## config.mk

```make
export PLATFORM = asap7
export DESIGN_NAME = branch_resolve
export DESIGN_NICKNAME = d
export VERILOG_FILES = /design/src/rtl/branch_resolve_pkg.sv /design/src/rtl/branch_bht.sv /design/src/rtl/branch_resolve.sv
export SDC_FILE = /design/constraint.sdc
export NUM_CORES = 1
export LEC_CHECK = 0
export BUFFER_PORTS_ARGS = -buffer_cell BUFx2_ASAP7_75t_R
export CORE_MARGIN = 2.5
export CORE_UTILIZATION = 49
export CORNER = WC
export DETAILED_ROUTE_END_ITERATION = 16
export PLACE_DENSITY = 0.87
export SLEW_MARGIN = 30
export SYNTH_ARGS = -nofsm -noshare
export SYNTH_HDL_FRONTEND = slang
export SYNTH_HIERARCHICAL = 1
export SYNTH_MINIMUM_KEEP_SIZE = 0
export SYNTH_SLANG_ARGS = --single-unit
```

## constraint.sdc

```tcl
# times in ps, capacitances in fF
create_clock -name clk -period 490 [get_ports clk]
set_clock_uncertainty 15 [all_clocks]
set_input_delay 24.5 -clock clk [delete_from_list [all_inputs] [get_ports clk]]
set_output_delay 24.5 -clock clk [all_outputs]
set_load 1 [all_outputs]
```

## src/rtl/branch_resolve_pkg.sv

```systemverilog
// Shared definitions for the branch resolution unit: funct3 encodings,
// flush FSM states, predictor counter reset value and the taken decode.
package branch_resolve_pkg;

    localparam logic [2:0] F3_BEQ  = 3'b000;
    localparam logic [2:0] F3_BNE  = 3'b001;
    localparam logic [2:0] F3_RSV0 = 3'b010;
    localparam logic [2:0] F3_RSV1 = 3'b011;
    localparam logic [2:0] F3_BLT  = 3'b100;
    localparam logic [2:0] F3_BGE  = 3'b101;
    localparam logic [2:0] F3_BLTU = 3'b110;
    localparam logic [2:0] F3_BGEU = 3'b111;

    localparam logic [1:0] BHT_CTR_RESET = 2'b01;

    typedef enum logic [1:0] {
        IDLE   = 2'd0,
        FLUSH1 = 2'd1,
        FLUSH2 = 2'd2
    } state_e;

    // Signed and unsigned variants share the blt input; brun picks the compare.
    function automatic logic br_taken(input logic [2:0] f3, input logic beq, input logic blt);
        logic t;
        t = 1'b0;
        case (f3)
            F3_BEQ:           t = beq;
            F3_BNE:           t = !beq;
            F3_BLT, F3_BLTU:  t = blt;
            F3_BGE, F3_BGEU:  t = !blt;
            default:          t = 1'b0;
        endcase
        return t;
    endfunction

    function automatic logic br_reserved(input logic [2:0] f3);
        return (f3 == F3_RSV0) || (f3 == F3_RSV1);
    endfunction

endpackage

```

## src/rtl/branch_bht.sv

```systemverilog
// Table of 2-bit saturating predictor counters, combinational lookup and
// synchronous update; a lookup sees the value before any same-cycle update.
module branch_bht
    import branch_resolve_pkg::*;
#(
    parameter int ENTRIES = 16
) (
    input  logic        clk_i,
    input  logic        rst_i,
    input  logic [31:0] lookup_pc_i,
    output logic        pred_o,
    input  logic        upd_en_i,
    input  logic [31:0] upd_pc_i,
    input  logic        upd_taken_i
);

    localparam int IDX_W = $clog2(ENTRIES);

    logic [1:0]       ctr_q [ENTRIES];
    logic [IDX_W-1:0] lookup_idx;
    logic [IDX_W-1:0] upd_idx;
    logic             unused_pc_bits;

    assign lookup_idx     = lookup_pc_i[IDX_W+1:2];
    assign upd_idx        = upd_pc_i[IDX_W+1:2];
    assign pred_o         = ctr_q[lookup_idx][1];
    assign unused_pc_bits = ^{lookup_pc_i[31:IDX_W+2], lookup_pc_i[1:0],
                              upd_pc_i[31:IDX_W+2], upd_pc_i[1:0]};

    always_ff @(posedge clk_i) begin
        if (rst_i) begin
            for (int i = 0; i < ENTRIES; i++) begin
                ctr_q[i] <= BHT_CTR_RESET;
            end
        end else if (upd_en_i) begin
            if (upd_taken_i && ctr_q[upd_idx] != 2'd3) begin
                ctr_q[upd_idx] <= ctr_q[upd_idx] + 2'd1;
            end else if (!upd_taken_i && ctr_q[upd_idx] != 2'd0) begin
                ctr_q[upd_idx] <= ctr_q[upd_idx] - 2'd1;
            end
        end
    end

endmodule

```

## src/rtl/branch_resolve.sv

```systemverilog
// EX-stage branch resolution: redirect on mispredict, two-cycle IF/ID flush,
// statistics. Define BRANCH_BHT_EN to add the 2-bit counter predictor.
module branch_resolve
    import branch_resolve_pkg::*;
#(
    parameter int BHT_ENTRIES = 16
) (
    input  logic        clk,
    input  logic        rst,
    input  logic        ex_valid,
    input  logic        ex_is_jump,
    input  logic [2:0]  funct3,
    input  logic        beq,
    input  logic        blt,
    input  logic [31:0] ex_pc,
    input  logic [31:0] target,
    input  logic        pred_taken,
    input  logic [31:0] fetch_pc,
    output logic        brun,
    output logic        pred_out,
    output logic        pc_sel,
    output logic [31:0] redirect_pc,
    output logic        flush,
    output logic        illegal_br,
    output logic [31:0] taken_cnt,
    output logic [31:0] mispred_cnt
);

    state_e      state_q;
    logic        pc_sel_q;
    logic        flush_q;
    logic        illegal_q;
    logic [31:0] redirect_q;
    logic [31:0] redirect_d;
    logic [31:0] taken_cnt_q;
    logic [31:0] mispred_cnt_q;

    logic resolve;
    logic taken;
    logic mispredict;

    // Instructions arriving while a flush is in progress are already squashed.
    assign resolve    = ex_valid && (state_q == IDLE);
    assign taken      = ex_is_jump || br_taken(funct3, beq, blt);
    assign mispredict = resolve && (taken != pred_taken);
    assign redirect_d = taken ? target : ex_pc + 32'd4;

    assign brun        = funct3[1];
    assign pc_sel      = pc_sel_q;
    assign flush       = flush_q;
    assign illegal_br  = illegal_q;
    assign redirect_pc = redirect_q;
    assign taken_cnt   = taken_cnt_q;
    assign mispred_cnt = mispred_cnt_q;

    always_ff @(posedge clk) begin
        if (rst) begin
            state_q       <= IDLE;
            pc_sel_q      <= 1'b0;
            flush_q       <= 1'b0;
            illegal_q     <= 1'b0;
            redirect_q    <= 32'd0;
            taken_cnt_q   <= 32'd0;
            mispred_cnt_q <= 32'd0;
        end else begin
            pc_sel_q  <= 1'b0;
            illegal_q <= 1'b0;
            case (state_q)
                IDLE: begin
                    flush_q <= 1'b0;
                    if (resolve) begin
                        illegal_q <= !ex_is_jump && br_reserved(funct3);
                        if (taken) begin
                            taken_cnt_q <= taken_cnt_q + 32'd1;
                        end
                        if (mispredict) begin
                            pc_sel_q      <= 1'b1;
                            redirect_q    <= redirect_d;
                            mispred_cnt_q <= mispred_cnt_q + 32'd1;
                            state_q       <= FLUSH1;
                            flush_q       <= 1'b1;
                        end
                    end
                end
                FLUSH1: begin
                    state_q <= FLUSH2;
                    flush_q <= 1'b1;
                end
                FLUSH2: begin
                    state_q <= IDLE;
                    flush_q <= 1'b0;
                end
                default: begin
                    state_q <= IDLE;
                    flush_q <= 1'b0;
                end
            endcase
        end
    end

`ifdef BRANCH_BHT_EN
    branch_bht #(
        .ENTRIES (BHT_ENTRIES)
    ) u_bht (
        .clk_i       (clk),
        .rst_i       (rst),
        .lookup_pc_i (fetch_pc),
        .pred_o      (pred_out),
        .upd_en_i    (resolve && !ex_is_jump),
        .upd_pc_i    (ex_pc),
        .upd_taken_i (taken)
    );
`else
    logic unused_cfg;
    assign pred_out   = 1'b0;
    assign unused_cfg = ^{fetch_pc, 32'(BHT_ENTRIES)};
`endif

endmodule

```

======== Word level (Yosys, flattened, before mapping) ========
Cells that the tools add are included.
storage, ports and cells
  register bits after elaboration ......... 101
  bits of input ports ..................... 106
  output and inout bits ................... 101
  logic and storage cells ................. 48
cells by class
  add/sub/neg operators ................... 3
  eq/ne operators ......................... 11
  muxes and demuxes ....................... 8
  bitwise operators ....................... 2
  reductions and logical operators ........ 17
operator list
  operator                                              count
  adder 32 x 1 -> 32 bit (second input constant)        2
  adder 32 x 3 -> 32 bit (second input constant)        1
  two-way mux 32 bit                                    1
  equality test 3 bit (second input constant)           4
  equality test 3 x 2 -> 1 bit (second input constant)  2
  AND reduction 3 bit                                   2
  OR reduction 2 bit                                    3
  two-way mux 2 bit                                     2
  != test 2 bit (second input constant)                 2
  one-hot mux 1 bit (4 select lines)                    1
  one-hot mux 2 bit (2 select lines)                    1
  equality test 3 x 1 -> 1 bit (second input constant)  1
  logical AND 1 bit                                     3
  logical NOT 1 bit                                     3
  logical NOT 3 bit                                     1
  OR reduction 3 bit                                    1
  equality test 2 x 1 -> 1 bit (second input constant)  1
  logical NOT 2 bit                                     1
  logical OR 1 bit                                      2
  two-way mux 1 bit                                     2
  NOT 1 bit                                             2
  one-hot mux 1 bit (2 select lines)                    1
  AND reduction 2 bit                                   1
  != test 1 bit                                         1

======== Longest topological paths before layout ========
Gate-level depths: netlist of run 1.
  depth in word-level cells ............... 9
  depth in mapped cells ................... 8

======== Worst setup path before layout of run 1 ========
Ideal clock, no wire load.
  path type ............................... flip-flop to flip-flop
  start point ............................. register mispred_cnt_q[7] (netlist: mispred_cnt[7])
  end point ............................... register mispred_cnt_q[20] (netlist: mispred_cnt[20])
  library setup time ...................... 29.9 ps
  arrival ................................. 462.0 ps
  data required time ...................... 445.1 ps
  setup slack ............................. -16.9 ps
  cell stages (with the launch flop) ...... 7
  path buffers ............................ 1
  path through ............................ DFFHQNx1 -> OR5x1 -> OR3x1 -> BUFx2 -> OR4x1 -> OR4x1 -> NAND2x2
between the ends
  word-level cells in the longest chain between the ends .. 1
RTL lines
  item                    line                  source
  start, declared         branch_resolve.sv:36  logic [31:0] mispred_cnt_q;
  start signal, assigned  branch_resolve.sv:79  mispred_cnt_q <= mispred_cnt_q + 32'd1;
  adder 32 x 1 -> 32 bit  branch_resolve.sv:79
No other way between the ends.
A chain may end at the register's enable or synchronous reset.

======== Worst setup path after layout of run 1 ========
  start point ............................. register mispred_cnt_q[4] (netlist: mispred_cnt[4])
  end point ............................... register mispred_cnt_q[12] (netlist: mispred_cnt[12])
Same word-level chain as after synthesis.

==> results of run 1 <==
==> metal layers <==
layer	global-route usage, %	share of wire, %
M2	17.11	33
M3	17.13	48
M4	5.734	17
M5	1.455	2.4
M6	0	0
M7	0	0
==> area by class of cell <==
type	instances	area, um2
Clock buffer	12	1.400
Clock inverter	4	0.6707
Fill cell	940	69.34
Inverter	118	5.190
Multi-Input combinational cell	507	55.36
Sequential cell	101	29.45
Tap cell	100	2.916
Tie cell	1	0.04374
Timing Repair Buffer	307	22.98
==> state kept, by name, indices dropped and copies added, names as in the netlist <==
name         flops
mispred_cnt     32
redirect_pc     32
taken_cnt       32
state_q          2
flush            1
illegal_br       1
pc_sel           1
==> cell usage after synthesis, types with 8 or more instances <==
cell type	count
OA211x2_ASAP7_75t_R	12
AND3x1_ASAP7_75t_R	50
AND2x2_ASAP7_75t_R	35
XOR2x2_ASAP7_75t_R	13
DFFHQNx1_ASAP7_75t_R	101
AOI21x1_ASAP7_75t_R	13
NAND2x1_ASAP7_75t_R	20
AO21x1_ASAP7_75t_R	40
AO31x2_ASAP7_75t_R	8
OR5x1_ASAP7_75t_R	26
AND4x1_ASAP7_75t_R	20
AO32x1_ASAP7_75t_R	15
OR3x1_ASAP7_75t_R	47
OR4x1_ASAP7_75t_R	38
OAI21x1_ASAP7_75t_R	25
XNOR2x2_ASAP7_75t_R	15
AND5x1_ASAP7_75t_R	20
NOR2x1_ASAP7_75t_R	39
OR2x2_ASAP7_75t_R	25
BUFx2_ASAP7_75t_R	67
INVx1_ASAP7_75t_R	118
==> critical path: cells and delay by family (launching register included) <==
kind             cells  cell delay, ps
AND/OR/NAND/NOR      4             323
flip-flops           1              88
AO/OA/AOI/OAI        1              24
==> power groups by stage <==
stage / clock (mW) / combinational [mW] / sequential [mW]
2_1_floorplan: 0 / 0.0567 / 0.214
3_3_place_gp: 0 / 0.0813 / 0.213
3_5_place_dp: 0 / 0.0821 / 0.214
4_1_cts: 0.116 / 0.0921 / 0.205
5_1_grt: 0.122 / 0.0971 / 0.206
6_report: 0.115 / 0.0928 / 0.205
==> cells by family after synthesis <==
kind of cell / count (synthesis)
other: 1
xor gates and xnor gates: 33
AOI/OAI and AO/OA: 139
buffers and inverters: 189
DFF: 101
and+or+nand+nor: 335
==> worst max path at each step <==
stage	start	end	slack, ps	depth (start not counted)
after floorplan	mispred_cnt[2]	mispred_cnt[20]	-5	7
after global placement	taken_cnt[4]	taken_cnt[12]	4	6
after detailed placement	taken_cnt[4]	taken_cnt[12]	1	6
after CTS	mispred_cnt[4]	mispred_cnt[12]	10	5
after global routing	mispred_cnt[13]	mispred_cnt[25]	0.6	6
final	mispred_cnt[4]	mispred_cnt[12]	14	5
==> metrics by stage <==
stage	power, mW	TNS [ps]	std cells	hold slack (ps)
4_1_cts	0.4136	0	1148	0.3011
3_5_place_dp	0.2956	0	1049	46.60
6_report	0.4133	0	1150	1.992
3_3_place_gp	0.2948	0	1049	44.50
2_1_floorplan	0.2702	-4.778	798	12.36
5_1_grt	0.4243	0	1150	0.3999
==> repair_timing <==
item | in CTS | in global routing
endpoints found under the hold margin | 35 | 2
setup buffers | 1 | 0
setup endpoints to repair | 2 | 4
pin swaps | 1 | 1
gates resized for setup | 0 | 1
hold buffers | 82 | 2
==> metrics, run 1 <==
startpoint types flip-flop; power density over cell area 3502 nW/um2; routed wl M4 441 um; slew at the pin with the worst max-slew slack 163.8 ps; maximum number of pins on one net before global-route repair 44; Pre-antenna DRT Iters 4; Post-Place Setup Slack 1.179 ps; fraction of power consumed by the clock network 27.9%; Internal Pwr Total 0.2906 mW; Final GP Congestion 0.5665; Synth Instances 798; critical path's largest stage delay 91 ps; critical-path cell list OR5x1, OR3x2, OR5x1, OR4x1, AOI221x1; number of buffer cells added on primary ports 173; final core occ 62.99%; number of warnings reported in the yosys synthesis log 32; Sinks on Clock Net 101; CTS Buffer Depth 2; vias in the first global route 7734; M3 wire len 1249 um; slack of the critical path 14.30 ps; slowest CP cell OR5x1_ASAP7_75t_R; post-synthesis share of cell area spent on full adders, half adders and majority gates 0%; Core Area 187.4 um2; commonest non-fill, non-tap cell in the layout BUFx2_ASAP7_75t_R; MaxCap Viol Count 0; CTS tree done; part of the Yosys area used for sequential elements 30.91%; final critical path time including I/O delays and setup 475.7 ps; unrepaired setup endpoints after global routing no; switching power share of the total 29.32%; layout overhead on the synthesized area 23.84%; main combinational cell family by area after synthesis simple AND/OR/NAND/NOR gates; synthesized netlist net count 904; start point of the worst hold path rst; number of distinct library cells after synthesis 40; Fin. Hold Viols 0; Final setup violation count 0; die span in x 18.95 um; WP data arrival 536 ps; HPWL after DPL 2010 um; r2r endpoint mispred_cnt[12]; Synth Register Bits 101; GRT Util Overall 8.507%; period utilisation layout 97.08%; critical path class flip-flop to flip-flop; library cell used as clock root buffer BUFx4_ASAP7_75t_R; detail-routed via count per cell 7.263; reg-to-reg slack, setup 14 ps; gr ovfl total 0; leakage power 1523 nW; Worst-Skew Late Latency 101 ps; worst hold path class input port to flip-flop; Max rail drop VDD 1.844 mV; summed instance area of the synthesized netlist 95.30 um2; async set or reset register ratio after synthesis 0%; portion of synthesized cell area occupied by the leading cell type 30.91%; parity-gate share of the synthesized area counting xor and xnor cells 5.630%; achievable clock frequency 2102 MHz; initial core utilization 50.86%; CTS H-Tree Depth 3; share of the synthesized area in compound gates (AO/OA/AOI/OAI) 18.05%; post-detailed-placement cell area 109.7 um2; crit path capture type flip-flop; Synth Flop Type DFFHQNx1_ASAP7_75t_R; destination of the worst hold path taken_cnt[29]; residual antenna-violating net count after detailed routing 0; Routed WL per cell 2.277 um; # nets final 1151; count of boundary I/O pins 207; final cell area excluding filler cells 118.0 um2; relative slew slack 48.82%; final wirelength 2618 um; vias post-DR 8352; sequential cell fraction of total power 49.6%; cts bufs inserted 9; required time at the worst-slack endpoint 550 ps; status completed; fraction of the mapped netlist area in simple logic gates 34.39%; top cell type by total area after synthesis DFFHQNx1_ASAP7_75t_R; number of core rows 50; total die area 358.9 um2; most frequent cell on the critical path OR5x1_ASAP7_75t_R; share of total power in combinational logic 22.5%; Hold Path Stages 4; y dimension of the die 18.95 um; number of slew-limit violations in the final report 0; clk slew on worst S/H paths 48 ps; net switching power figure 0.1212 mW; most used cells in the layout excluding fill and tap cells BUFx2_ASAP7_75t_R (295), INVx1_ASAP7_75t_R (117), DFFHQNx1_ASAP7_75t_R (101); diode count 0; r2r worst-path depth 5; fraction of final layout cells sized beyond drive strength 1 42.76%; leading post-synthesis cells by cell area DFFHQNx1_ASAP7_75t_R (31%), INVx1_ASAP7_75t_R (5.4%), BUFx2_ASAP7_75t_R (5.1%); number of violations reported at the end of detailed-routing iteration 0 232; launch instance of the worst register-to-register path mispred_cnt[4]; first-pass GRT wire length 3987 um; highest fanout seen on the critical path 9; DR DRC count 0; sum of routed wire segments on M2 863 um; Post-Syn Area per Cell 0.1194 um2
Power figures use the tool's default switching activity.
==> inputs of run 2 (changes only) <==
--- a/config.mk
+++ b/config.mk
@@ -5,12 +5,13 @@
 export SDC_FILE = /design/constraint.sdc
 export NUM_CORES = 1
 export LEC_CHECK = 0
+export ABC_AREA = 1
 export BUFFER_PORTS_ARGS = -buffer_cell BUFx2_ASAP7_75t_R
 export CORE_MARGIN = 2.5
-export CORE_UTILIZATION = 49
+export CORE_UTILIZATION = 51
 export CORNER = WC
 export DETAILED_ROUTE_END_ITERATION = 16
-export PLACE_DENSITY = 0.87
+export PLACE_DENSITY = 0.88
 export SLEW_MARGIN = 30
 export SYNTH_ARGS = -nofsm -noshare
 export SYNTH_HDL_FRONTEND = slang
==> metrics, run 2 <==
most used cells in the layout excluding fill and tap cells BUFx2_ASAP7_75t_R (298), NAND2x1_ASAP7_75t_R (244), INVx1_ASAP7_75t_R (159); status completed; Sinks on Clock Net 101; Pre-antenna DRT Iters 4; critical path class flip-flop to flip-flop; crit path capture type flip-flop; GRT Util Overall 8.284%; final core occ 63.86%; largest delay contributor family on the critical path simple AND/OR/NAND/NOR gates; number of warnings reported in the yosys synthesis log 32; area of the multi-input gates 77.76 um2; final cell area excluding filler cells 144.4 um2; total die area 412.3 um2; leakage power 1735 nW; worst hold path class input port to flip-flop; CTS tree done; Synth Register Bits 101; count of boundary I/O pins 207; number of distinct library cells after synthesis 29; die span in x 20.31 um; CTS Buffer Depth 2; # nets final 1446; slew at the pin with the worst max-slew slack 200.6 ps; relative slew slack 37.31%; Internal Pwr Total 0.3021 mW; critical-path cell list NOR2x1, NAND2x2, NOR2x1, NAND3x1, NOR2x1, XOR2x2, NAND2x1, AOI21x1; Worst-Skew Late Latency 101 ps; final wirelength 2847 um; highest fanout seen on the critical path 6; power density over cell area 3062 nW/um2; slowest CP cell DFFHQNx1_ASAP7_75t_R; synthesized netlist net count 1161; portion of synthesized cell area occupied by the leading cell type 24.65%; share of total power in combinational logic 26.2%; sequential cell fraction of total power 45.4%; gr ovfl total 0; async set or reset register ratio after synthesis 0%; commonest non-fill, non-tap cell in the layout BUFx2_ASAP7_75t_R; CTS H-Tree Depth 3; first-pass GRT wire length 4461 um; startpoint types flip-flop; HPWL after DPL 2213 um; diode count 0; Final GP Congestion 0.5598; library cell used as clock root buffer BUFx4_ASAP7_75t_R; part of the Yosys area used for sequential elements 24.65%; WP data arrival 522 ps; clk slew on worst S/H paths 45 ps; vias in the first global route 8964; detail-routed via count per cell 6.415; number of violations reported at the end of detailed-routing iteration 0 149; Synth Instances 1055; Max rail drop VDD 1.378 mV; most frequent cell on the critical path NOR2x1_ASAP7_75t_R; number of buffer cells added on primary ports 173; initial core utilization 52.84%; y dimension of the die 20.31 um; layout overhead on the synthesized area 20.87%; storage element area 29.45 um2; combined buffer and inverter count along the critical path 0; top cell type by total area after synthesis DFFHQNx1_ASAP7_75t_R; switching power share of the total 31.28%; number of slew-limit violations in the final report 0; required time at the worst-slack endpoint 547 ps; fraction of final layout cells sized beyond drive strength 1 31.97%; residual antenna-violating net count after detailed routing 0; most repeated cell in the gate-level netlist after synthesis NAND2x1_ASAP7_75t_R; net switching power figure 0.1383 mW; Fin. Hold Viols 0; list of most frequent post-synthesis cells NAND2x1_ASAP7_75t_R (244), INVx1_ASAP7_75t_R (160), NOR2x1_ASAP7_75t_R (139); DR DRC count 0; post-detailed-placement cell area 132.8 um2; final critical path time including I/O delays and setup 464.8 ps; period utilisation layout 94.87%; Core Area 226.1 um2; leading post-synthesis cells by cell area DFFHQNx1_ASAP7_75t_R (25%), NAND2x1_ASAP7_75t_R (18%), AOI21x1_ASAP7_75t_R (11%); maximum number of pins on one net before global-route repair 62; fraction of power consumed by the clock network 28.4%; Routed WL per cell 1.957 um; post-route total power 0.4421 mW; cts bufs inserted 9; critical path's largest stage delay 105 ps; summed instance area of the synthesized netlist 119.5 um2; Post-Syn Area per Cell 0.1133 um2; reg-to-reg slack, setup 25 ps; achievable clock frequency 2151 MHz; MaxCap Viol Count 0; vias post-DR 9334; Final setup violation count 0; Final TNS setup 0 ps; tightest hold margin 10.01 ps; filler cell count 1130; Synth Flop Type DFFHQNx1_ASAP7_75t_R; unrepaired setup endpoints after global routing no; number of core rows 55
-- run 2: cell types whose count changed after synthesis, moves of 42 or more --
| cell | before | now |
|---|---|---|
| NOR2x1_ASAP7_75t_R | 39 | 139 |
| INVx1_ASAP7_75t_R | 118 | 160 |
| OR3x1_ASAP7_75t_R | 47 | 1 |
| AOI21x1_ASAP7_75t_R | 13 | 109 |
| BUFx2_ASAP7_75t_R | 67 | 15 |
| NAND2x1_ASAP7_75t_R | 20 | 244 |
| OAI21x1_ASAP7_75t_R | 25 | 73 |
-- run 2: area by class of cell --
class	instances	share of cell area, %
clock buffers	12	1.131
clock inverters	4	0.5654
inverters	162	4.947
multi-input cells	750	53.84
flip-flops and latches	101	20.39
well taps	110	2.221
tie cells	1	0.03029
repair buffers	315	16.87
-- run 2: cell families after synthesis --
logic type                count (synthesis)  share of synthesized area, %
buffers and inverters                   203                         10.25
AOI/OAI and AO/OA                       197                         18.90
DFF                                     101                         24.65
other                                     1                       0.03661
and+or+nand+nor                         509                         40.26
xor gates and xnor gates                 44                         5.906
-- run 2: tightest hold or removal path: stages --
cell                 delay, ps
BUFx2_ASAP7_75t_R           30
INVx1_ASAP7_75t_R           18
AOI21x1_ASAP7_75t_R         15
OAI21x1_ASAP7_75t_R         20
AOI21x1_ASAP7_75t_R         15
BUFx2_ASAP7_75t_R           26
-- run 2: metrics by stage --
stage          setup slack [ps]  std cells
3_3_place_gp              3.987       1320
4_1_cts                   7.464       1448
3_5_place_dp            0.09295       1320
6_report                  25.16       1455
2_1_floorplan             65.14       1055
5_1_grt                   4.138       1455
-- run 2: worst paths after layout --
| kind | depth (start not counted) | endpoint | from |
|---|---|---|---|
| worst max-delay path | 8 | mispred_cnt[26] | mispred_cnt[1] |
| worst max register to register | 8 | mispred_cnt[26] | mispred_cnt[1] |
| worst min register to register | 1 | taken_cnt[1] | taken_cnt[1] |
| worst min-delay path | 6 | redirect_pc[24] | ex_pc[24] |
-- run 2: power groups by stage --
| stage | clock (mW) | sequential, mW | combinational, mW |
|---|---|---|---|
| 2_1_floorplan | 0 | 0.209 | 0.0771 |
| 4_1_cts | 0.127 | 0.201 | 0.112 |
| 6_report | 0.126 | 0.201 | 0.116 |
| 5_1_grt | 0.132 | 0.201 | 0.121 |
| 3_5_place_dp | 0 | 0.209 | 0.0973 |
| 3_3_place_gp | 0 | 0.209 | 0.0965 |
-- run 2: metal layers --
layer  track usage (%)  vias up  wire length, um
M7                   0        -                0
M6                   0        0                0
M5               1.701        0               91
M4               4.809      112              409
M1                   -     3825                -
M3               17.49      530             1404
M2               16.13     4867              941
-- run 2: what timing repair did --
item | in CTS | in global routing
hold buffers | 112 | 1
endpoints found under the setup margin | 0 | 6
setup buffers | 0 | 4
gates resized for setup | 0 | 1
endpoints found under the hold margin | 53 | 1
